### src/rtl/ddice_turn_sched_if.sv
// Roll handshake and dice bus between the turn scheduler and the dual-dice game engine.
interface ddice_turn_sched_if;
    logic       rb;
    logic [3:0] sum;
    logic [2:0] die1;
    logic [2:0] die2;
    logic       game_rst;
    logic       win;
    logic       lose;

    modport master (output rb, sum, die1, die2, game_rst, input win, lose);
    modport slave  (input rb, sum, die1, die2, game_rst, output win, lose);
endinterface

### src/rtl/ddice_turn_sched.sv
// Two-player turn scheduler: drives engine rolls from button-gated dice counters,
// alternates players per game, tallies saturating scores and pulses the engine reset.
module ddice_turn_sched #(
    parameter int SETTLE_CYC = 2,
    parameter int SCORE_W    = 8
) (
    input  logic               clk,
    input  logic               rst,
    input  logic               btn_a,
    input  logic               btn_b,
    ddice_turn_sched_if.master eng,
    output logic               turn,
    output logic [SCORE_W-1:0] score_a,
    output logic [SCORE_W-1:0] score_b,
    output logic               busy
);
    localparam int CNT_W = $clog2(SETTLE_CYC + 1);

    typedef enum logic [2:0] {IDLE, ROLLING, SETTLE, POINT, SCORE, CLEAR} state_t;

    state_t           state, state_nx;
    logic [CNT_W-1:0] cnt;
    logic             res_win;
    logic             act_btn;
    logic             result;
    logic             pt_a;

    assign act_btn = turn ? btn_b : btn_a;
    assign result  = eng.win | eng.lose;
    // A scores on its own win or on B's loss
    assign pt_a    = res_win ^ turn;

    function automatic logic [2:0] next_die(input logic [2:0] d);
        return (d == 3'd6) ? 3'd1 : d + 3'd1;
    endfunction

    always_ff @(posedge clk or posedge rst) begin
        if (rst) state <= IDLE;
        else     state <= state_nx;
    end

    always_comb begin
        state_nx = state;
        case (state)
            IDLE:    if (act_btn) state_nx = ROLLING;
            ROLLING: if (!act_btn) state_nx = SETTLE;
            SETTLE: begin
                if (result)                                state_nx = SCORE;
                else if (cnt == CNT_W'(SETTLE_CYC - 1))    state_nx = POINT;
            end
            POINT: begin
                if (act_btn)     state_nx = ROLLING;
                else if (result) state_nx = SCORE;
            end
            SCORE:   state_nx = CLEAR;
            CLEAR:   state_nx = IDLE;
            default: state_nx = IDLE;
        endcase
    end

    // Handshake outputs are registered from the next state so they line up with the state itself
    always_ff @(posedge clk or posedge rst) begin
        if (rst) begin
            eng.rb       <= 1'b0;
            eng.sum      <= 4'd0;
            eng.die1     <= 3'd1;
            eng.die2     <= 3'd1;
            eng.game_rst <= 1'b0;
            turn         <= 1'b0;
            score_a      <= '0;
            score_b      <= '0;
            busy         <= 1'b0;
            cnt          <= '0;
            res_win      <= 1'b0;
        end else begin
            eng.rb       <= (state_nx == ROLLING);
            eng.game_rst <= (state_nx == CLEAR);
            busy         <= (state_nx != IDLE);

            if (state == ROLLING)     cnt <= '0;
            else if (state == SETTLE) cnt <= cnt + 1'b1;

            if ((state == SETTLE || state == POINT) && state_nx == SCORE)
                res_win <= eng.win;

            case (state)
                ROLLING: begin
                    eng.sum  <= {1'b0, eng.die1} + {1'b0, eng.die2};
                    eng.die1 <= next_die(eng.die1);
                    if (eng.die1 == 3'd6) eng.die2 <= next_die(eng.die2);
                end
                SCORE: begin
                    if (pt_a) begin
                        if (score_a != '1) score_a <= score_a + 1'b1;
                    end else begin
                        if (score_b != '1) score_b <= score_b + 1'b1;
                    end
                end
                CLEAR: begin
                    eng.sum <= 4'd0;
                    turn    <= ~turn;
                end
                default: ;
            endcase
        end
    end
endmodule

### src/flat_wrapper.sv
// flat-port wrapper written by rule: the top's interface ports become plain ports
module ddice_turn_sched_flat 
#(
    parameter int SETTLE_CYC = 2,
    parameter int SCORE_W    = 8
)
  (clk, rst, btn_a, btn_b, turn, score_a, score_b, busy, eng_rb, eng_sum, eng_die1, eng_die2, eng_game_rst, eng_win, eng_lose);
  ddice_turn_sched_if eng_i ();
  input  logic clk;
  input  logic rst;
  input  logic btn_a;
  input  logic btn_b;
  output logic turn;
  output logic [SCORE_W-1:0] score_a;
  output logic [SCORE_W-1:0] score_b;
  output logic busy;
  output wire logic [$bits(eng_i.rb)-1:0] eng_rb;
  output wire logic [$bits(eng_i.sum)-1:0] eng_sum;
  output wire logic [$bits(eng_i.die1)-1:0] eng_die1;
  output wire logic [$bits(eng_i.die2)-1:0] eng_die2;
  output wire logic [$bits(eng_i.game_rst)-1:0] eng_game_rst;
  input wire logic [$bits(eng_i.win)-1:0] eng_win;
  input wire logic [$bits(eng_i.lose)-1:0] eng_lose;
  assign eng_rb = eng_i.rb;
  assign eng_sum = eng_i.sum;
  assign eng_die1 = eng_i.die1;
  assign eng_die2 = eng_i.die2;
  assign eng_game_rst = eng_i.game_rst;
  assign eng_i.win = eng_win;
  assign eng_i.lose = eng_lose;
  ddice_turn_sched #(.SETTLE_CYC(SETTLE_CYC), .SCORE_W(SCORE_W)) u_core (.clk(clk), .rst(rst), .btn_a(btn_a), .btn_b(btn_b), .eng(eng_i), .turn(turn), .score_a(score_a), .score_b(score_b), .busy(busy));
endmodule
### config.mk
export PLATFORM = ihp-sg13g2
export DESIGN_NAME = ddice_turn_sched_flat
export DESIGN_NICKNAME = d
export VERILOG_FILES = /design/src/rtl/ddice_turn_sched_if.sv /design/src/rtl/ddice_turn_sched.sv /design/src/flat_wrapper.sv
export SDC_FILE = /design/constraint.sdc
export NUM_CORES = 1
export LEC_CHECK = 0
export ABC_AREA = 1
export BUFFER_PORTS_ARGS = -buffer_cell sg13g2_buf_2
export CAP_MARGIN = 5
export CORE_ASPECT_RATIO = 0.7
export CORE_MARGIN = 20
export CORE_UTILIZATION = 57
export CTS_BUF_LIST = sg13g2_buf_2 sg13g2_buf_4 sg13g2_buf_8
export DETAILED_ROUTE_END_ITERATION = 16
export PLACE_DENSITY = 0.88
export SYNTH_ARGS = -nofsm -noshare
export SYNTH_HDL_FRONTEND = slang
export SYNTH_SLANG_ARGS = --single-unit
### constraint.sdc
create_clock -name clk -period 1.1 [get_ports clk]
set_input_delay 0.11 -clock clk [delete_from_list [all_inputs] [get_ports clk]]
set_output_delay 0.11 -clock clk [all_outputs]
set_load 0.01 [all_outputs]
Word level (Yosys, flattened, before mapping)
Index checks and enable logic that the tools add are counted.

word-level totals
  bits of input ports = 6
  output and inout port bits = 30
  word-level logic and storage cells = 57
  flip-flop bits (word level) = 36

cells by class
  bitwise gates (word level) = 4
  reductions and logical operators = 9
  equality and inequality tests = 13
  $add $sub $neg = 6
  mux-type cells = 13

operator list
  kind                                                                    count
  3-bit two-way mux                                                       8
  3-bit equality test (second input constant)                             6
  8-bit by 1-bit adder with 8-bit output (second input constant)          2
  8-bit != test (second input constant)                                   2
  3-bit one-hot mux with 5 select lines                                   1
  4-bit one-hot mux with 2 select lines                                   1
  3-bit by 1-bit adder with 3-bit output (second input constant)          2
  3-bit by 1-bit equality test with 1-bit output (second input constant)  2
  3-bit by 2-bit equality test with 1-bit output (second input constant)  2
  3-bit AND reduction                                                     2
  3-bit by 3-bit adder with 4-bit output                                  1
  2-bit two-way mux                                                       2
  2-bit nonzero test                                                      2
  3-bit zero test                                                         1
  3-bit nonzero test                                                      1
  2-bit by 1-bit adder with 2-bit output (second input constant)          1
  2-bit by 1-bit equality test with 1-bit output (second input constant)  1
  1-bit inverter                                                          2
  2-bit AND reduction                                                     1
  1-bit logical AND                                                       1
  1-bit logical OR                                                        1
  1-bit two-way mux                                                       1
  1-bit OR                                                                1
  1-bit XOR                                                               1

Logic depth before layout (Yosys ltp)
Gate-level depths: netlist of the first run.

  depth after elaboration = 6
  depth in mapped cells = 9
  gate-level depth less buffers = 9

Worst setup path before layout of the first run
No wires, ideal clock.

  path kind = register to register
  from = reg u_core.score_b[0]
  to = reg u_core.score_b[0]
  library setup time = 119 ps
  period minus slack after synthesis = 994 ps
  arrival = 876 ps
  path buffers = 0
  required time = 981 ps
  setup slack = 106 ps
  cell stages (with the launch flop) = 7
  cell sequence = dfrbpq_1 > nand2_2 > nor3_2 > nand4_1 > nand2_2 > nand2_1 > nand2_1

between the ends
  word-level cells in the longest chain between the ends = 2
  elaborated cells between the ends (all ways) = 3
  those cells by class = add/sub: 1; eq/ne: 1; reduce/logical: 1

RTL lines
  what                                                                            line                    RTL
  start, declared                                                                 ddice_turn_sched.sv:14  output logic [SCORE_W-1:0] score_b,
  start signal, assigned                                                          ddice_turn_sched.sv:96  if (score_b != '1) score_b <= score_b + 1'b1;
  branches (longest 2 deep; another with 8-bit by 1-bit adder with 8-bit output)  n/a

Several ways; the timed one is not identified.
A chain may end at the register's enable or synchronous reset.

Final worst setup path of the first run
  from = reg u_core.turn
  to = reg u_core.score_a[6]

between the ends
  word-level cells in the longest chain between the ends = 2

RTL lines
  what                                  line                     RTL
  start, declared                       ddice_turn_sched.sv:12   output logic turn,
  start signal, assigned                ddice_turn_sched.sv:101  turn <= ~turn;
  1-bit XOR                             ddice_turn_sched.sv:31   assign pt_a = res_win ^ turn;
  3-bit AND reduction (no source line)  n/a
  end signal, assigned                  ddice_turn_sched.sv:94   if (score_a != '1) score_a <= score_a + 1'b1;
  end, declared                         ddice_turn_sched.sv:13   output logic [SCORE_W-1:0] score_a,

Every way passes these cells.

==> flow_summary.ini, run 1 <==
[setup_path]
crit_end = u_core.score_a[6]
critPathLaunchType = flip-flop
r2r_start = u_core.turn
worstPathCellList = xnor2_1, buf_1, nor2_2, inv_1, nor2_1, nand2_1, nor2_1, nor2_1
worstSetupEndpointType = flip-flop
worstPathMaxFanout = 5
ff2ff_path_depth = 8
critPathMostFrequentCell = nor2_1
cp.required_ns = 1.21
cp_slowest_cell = dfrbpq_1
arrival_ns = 1.13
reg2reg_slack_ns = 0.08
startpoint = u_core.turn
r2r_end = u_core.score_a[6]
cp_slowest_stage_delay_ns = 0.23
crit_type = flip-flop to flip-flop

[placed_design]
place_area_um2 = 3720
port_buffers = 35
hpwl_mm = 4.44
place.gp.congestion = 0.517

[yosys]
synth_cell_types = 21
yosysTopAreaCellShare_pct = 54.0
synth.area.top_cells = dfrbpq_1 54%, nand2_1 12%, o21ai_1 5.8%
syn_inst = 219
synth_top_cell_by_area = dfrbpq_1
syn_avg_cell_area_um2 = 14.9
ys_seq_area_share_pct = 54.0
syn_nets = 225
synthesis.area_um2 = 3270
ys_warn_count = 1
ys_seq_elements = 36

[detailed_routing]
antenna_left = 0
highest_layer = Metal4
dr.pass1.iters = 4
vias = 1536
dr_wl_metal4_um = 91
drt-initial-drc-count = 62
via_per_inst = 5.47
wl_mm = 5.67
drc = 0
wl_per_cell_um = 20.2
wl_metal2_mm = 3.17
wl_metal3_mm = 2.41

[clock_tree]
clk_path_buf_depth = 2
tritoncts = built
ctsHoldBuffers = 0
clkTransAtPathRegs_ns = 0.04
cts_inserted_buffers = 9
clock-sinks = 36
clockRootBuffer = buf_4
clk_latency_ns = 0.22
htree_levels = 3

[finish]
drive_gt1_share_pct = 21.7
diodes = 0
nets = 285
nFillCells = 262
design_area_um2 = 3900
areaGrowthSynthToFinish_pct = 19.3
mostFrequentLayoutCell = nand2_1
mostFrequentLayoutCells = 55 x nand2_1, 35 x inv_1, 35 x buf_2, 35 x dfrbpq_1

[floorplan]
n_tap_cell = 0
pin_count = 36
fp.dieH_um = 103
row_count = 16
start_util_pct = 59.9
core-area_um2 = 5460
die-area_um2 = 13500
die_width_um = 130

[timing]
period_minus_slack_ns = 1.02
fin_hold_ws_ns = 0.0700
post-route-period-util_pct = 92.4
max_slew_margin_pct = 91.1
worst-slew-pin-transition_ns = 0.223
setup_viol = 0
clock-skew-final_ns = 0.00423
drv_fanout = 0
hold_viol_final = 0
drv_slew = 0
fmax_mhz = 984

[power]
ir_worst_vdd_mv = 15.6
power.leakage_nw = 118
pwr_density_cell_nw_per_um2 = 1180
fin_total_pwr_mw = 4.60

[run_status]
status = finished, final reports clean

[grt]
grt_pass1_wl_mm = 9.29
grt_max_degree = 9
grt_usage_pct = 6.21
grt-ovfl-total = 0
antenna_found_initial = 0
grt_pass1_vias = 1552

[hold_path]
hold_path_class = primary input to flip-flop

[job]
drv_cap = 0
## registers in the layout (all words and copies together) (netlist names)
| register | flops |
|---|---|
| u_core.score_a | 8 |
| u_core.score_b | 8 |
| u_core.eng.sum | 4 |
| u_core.eng.die1 | 3 |
| u_core.eng.die2 | 3 |
| u_core.state | 3 |
| u_core.cnt | 2 |
| u_core.busy | 1 |
| u_core.eng.game_rst | 1 |
| u_core.eng.rb | 1 |
| u_core.res_win | 1 |
| u_core.turn | 1 |
## synth_stat cells (all sizes together)
| master | n |
|---|---|
| o21ai | 21 |
| nor2 | 24 |
| a21oi | 7 |
| nand4 | 2 |
| or2 | 1 |
| nand2 | 60 |
| xor2 | 3 |
| nor3 | 5 |
| and2 | 1 |
| nand3b | 1 |
| inv | 33 |
| nand2b | 3 |
| xnor2 | 10 |
| nand3 | 10 |
| a22oi | 1 |
| nor2b | 1 |
| dfrbpq | 36 |
## metal layers
metal,up-vias,global-route usage [%]
Metal5,-,0
Metal1,842,-
Metal3,21,9.74
Metal2,673,15.9
Metal4,0,0
## what timing repair did
item                       in CTS  in global routing
setup buffers                   0                  1
hold endpoints to repair        0                  0
setup endpoints to repair       0                  9
resized for setup               0                  5
## logic make-up (layout without fill, tap and decap cells)
family | after synthesis | in the layout | share of synthesized area [%]
AOI/OAI and AO/OA | 29 | 29 | 8.11
xor gates and xnor gates | 13 | 13 | 5.77
buffers and inverters | 33 | 95 | 5.61
DFF | 36 | 36 | 54.0
and+or+nand+nor | 108 | 108 | 26.5
## how the worst min path moves through the flow
stage | endpoint | start | depth (start not counted) | slack [ns]
finish | u_core.res_win | eng_win | 3 | 0.07
global placement | u_core.eng.sum[1] | u_core.eng.sum[1] | 2 | 0.28
floorplan | u_core.res_win | eng_win | 2 | 0.21
global route | u_core.res_win | eng_win | 3 | 0.06
CTS | u_core.res_win | eng_win | 3 | 0.06
detailed placement | u_core.eng.sum[1] | u_core.eng.sum[1] | 2 | 0.29
## area by class of cell
type | instances | area [µm²] | share of cell area, %
clock inverters | 4 | 21.8 | 0.558
inverters | 33 | 183 | 4.70
clock buffers | 9 | 131 | 3.35
multi-input cells | 150 | 1340 | 34.3
flip-flops and latches | 36 | 1770 | 45.3
repair buffers | 49 | 459 | 11.8
## critical path: cells and delay by family, from the launching register on
kind          cells  cell delay, ns
xor+xnor          1            0.14
buf+inv           2            0.15
flops             1            0.23
simple gates      5            0.40
## stage by stage
stage                     worst slack, ns  instances  utilization (%)  setup TNS, ns
final                              0.0834        281             71.4              0
after global routing             -0.00305        281             71.4       -0.00305
after CTS                          0.0297        280             70.9              0
after detailed placement           0.0440        267             68.2              0
after global placement              0.116        267             68.2              0
after floorplan                     0.106        219                -              0
## power by group
part	switching, mW	total (mW)	internal, mW
combinational	0.790	1.38	0.588
clock	0.295	0.605	0.310
sequential	0.241	2.61	2.37
total	1.33	4.60	3.27
No activity file was read; power rests on OpenSTA's default activity.
==> run 2, diff against run 1 <==
Settings changed: ABC_AREA 1 to unset.
==> flow_summary.ini, run 2 <==
[detailed_routing]
via_per_inst = 5.71
wl_metal3_mm = 2.49
vias = 1514
wl_per_cell_um = 22.6
wl_mm = 6.00
dr.pass1.iters = 4
dr_wl_metal4_um = 61
drc = 0
drt-initial-drc-count = 54
wl_metal2_mm = 3.45
antenna_left = 0

[setup_path]
worstSetupEndpointType = flip-flop
worstPathCellList = or2_2, nor3_2, buf_2, nand3_1, mux2_1
crit_family = simple AND/OR/NAND/NOR gates
cp.required_ns = 1.21
cp_num_buf_inv = 1
cp_slowest_cell = nor3_2
critPathLaunchType = flip-flop
worstPathMaxFanout = 6
arrival_ns = 1.19
cp_slowest_stage_delay_ns = 0.21
crit_type = flip-flop to flip-flop

[clock_tree]
clock-sinks = 36
clockRootBuffer = buf_4
cts_inserted_buffers = 9
clk_latency_ns = 0.22
htree_levels = 3
clkTransAtPathRegs_ns = 0.04
tritoncts = built
ctsHoldBuffers = 0
clk_path_buf_depth = 2

[run_status]
status = finished, final reports clean

[floorplan]
start_util_pct = 60.4
die_width_um = 131
row_count = 16
fp.dieH_um = 104
core-area_um2 = 5490
die-area_um2 = 13600
n_tap_cell = 0
pin_count = 36

[finish]
drive_gt1_share_pct = 20.8
nets = 269
reg_top3 = u_core.score_a (8), u_core.score_b (8), u_core.eng.sum (4)
diodes = 0
areaGrowthSynthToFinish_pct = 20.4
mostFrequentLayoutCells = 39 x buf_2, 33 x dfrbpq_1, 24 x buf_1, 19 x inv_1, 17 x nor2_1
postLayoutCoreUtil_pct = 72.8
design_area_um2 = 3990
mostFrequentLayoutCell = buf_2

[grt]
grt_pass1_vias = 1454
grt_pass1_wl_mm = 9.19
grt_max_degree = 9
grt_usage_pct = 6.06
antenna_found_initial = 0
grt-ovfl-total = 0

[timing]
setup_viol = 0
fin_hold_ws_ns = 0.0780
period_minus_slack_ns = 1.08
drv_slew = 0
worst-slew-pin-transition_ns = 0.258
fmax_mhz = 925
clock-skew-final_ns = 0.00488
drv_fanout = 0
hold_viol_final = 0
post-route-period-util_pct = 98.3
max_slew_margin_pct = 89.7

[hold_path]
hold_path_class = primary input to flip-flop

[power]
ir_worst_vdd_mv = 7.49
pwr_density_cell_nw_per_um2 = 1240
power.leakage_nw = 117

[job]
drv_cap = 0

[yosys]
synth.area.top_cells = dfrbpq_1 53%, mux2_1 6.0%, o21ai_1 3.8%
synth_flop_cell = dfrbpq_1
ys_top_cells_by_count = 36 x dfrbpq_1, 17 x nor2_1, 15 x inv_1
ys_seq_elements = 36
ys_warn_count = 1
synth_most_common_cell = dfrbpq_1
syn_nets = 197
synth_top_cell_by_area = dfrbpq_1
syn_inst = 191
ys_seq_area_share_pct = 53.2
synthesis.area_um2 = 3320
yosysTopAreaCellShare_pct = 53.2
synth_cell_types = 26
syn_avg_cell_area_um2 = 17.4

[placed_design]
hpwl_mm = 4.57
place_area_um2 = 3790
place.gp.congestion = 0.490
port_buffers = 35
[run 2: stage by stage]
stage	total power [mW]	cells	setup WS [ns]	setup TNS (ns)
floorplan	3.68	191	0.0234	0
global placement	4.24	246	0.0706	0
detailed placement	4.31	246	0.0419	0
CTS	4.91	259	0.0221	0
global route	5.23	265	-0.0255	-0.0444
finish	4.95	265	0.0190	0
[run 2: power breakdown]
part / internal [mW] / switching [mW]
clock network: 0.310 / 0.292
registers: 2.44 / 0.247
logic: 0.760 / 0.901
total: 3.51 / 1.44
[run 2: worst paths after layout]
check,startpoint,endpoint,slack [ns],cells after the start
worst max register to register,u_core.state[1],u_core.score_a[2],0.02,5
min in group asynchronous,rst,u_core.score_b[5],0.21,2
worst min-delay path,eng_win,u_core.res_win,0.08,2
worst max-delay path,u_core.state[1],u_core.score_a[2],0.02,5
max in group asynchronous,rst,u_core.score_a[4],0.60,4
worst min register to register,u_core.cnt[1],u_core.cnt[1],0.31,2
[run 2: cells by family after synthesis]
kind of cell              after synthesis  synth area share (%)
xor gates and xnor gates               11                  4.81
buffers and inverters                  19                  3.88
DFF                                    36                  53.2
and+or+nand+nor                        76                  20.7
muxes                                  11                  6.02
AOI/OAI and AO/OA                      38                  11.4
[run 2: routing by layer]
metal | global-route usage (%) | vias to the layer above | share of wire (%)
Metal1 | - | 827 | -
Metal4 | 0 | 0 | 1.0
Metal3 | 9.21 | 16 | 41
Metal2 | 15.9 | 671 | 58
Metal5 | 0 | - | 0
[run 2: area by class of cell]
type | instances | area [µm²]
clock buffer | 9 | 131
clock inverter | 4 | 21.8
fill | 255 | 1490
inverter | 15 | 81.6
multi-input combinational | 136 | 1420
sequential | 36 | 1770
timing repair buffer | 65 | 566
[run 2: what timing repair did]
item                                    4_1_cts  5_1_grt
gates resized for setup                       0        4
endpoints found under the setup margin        0        4
setup buffers                                 0        6
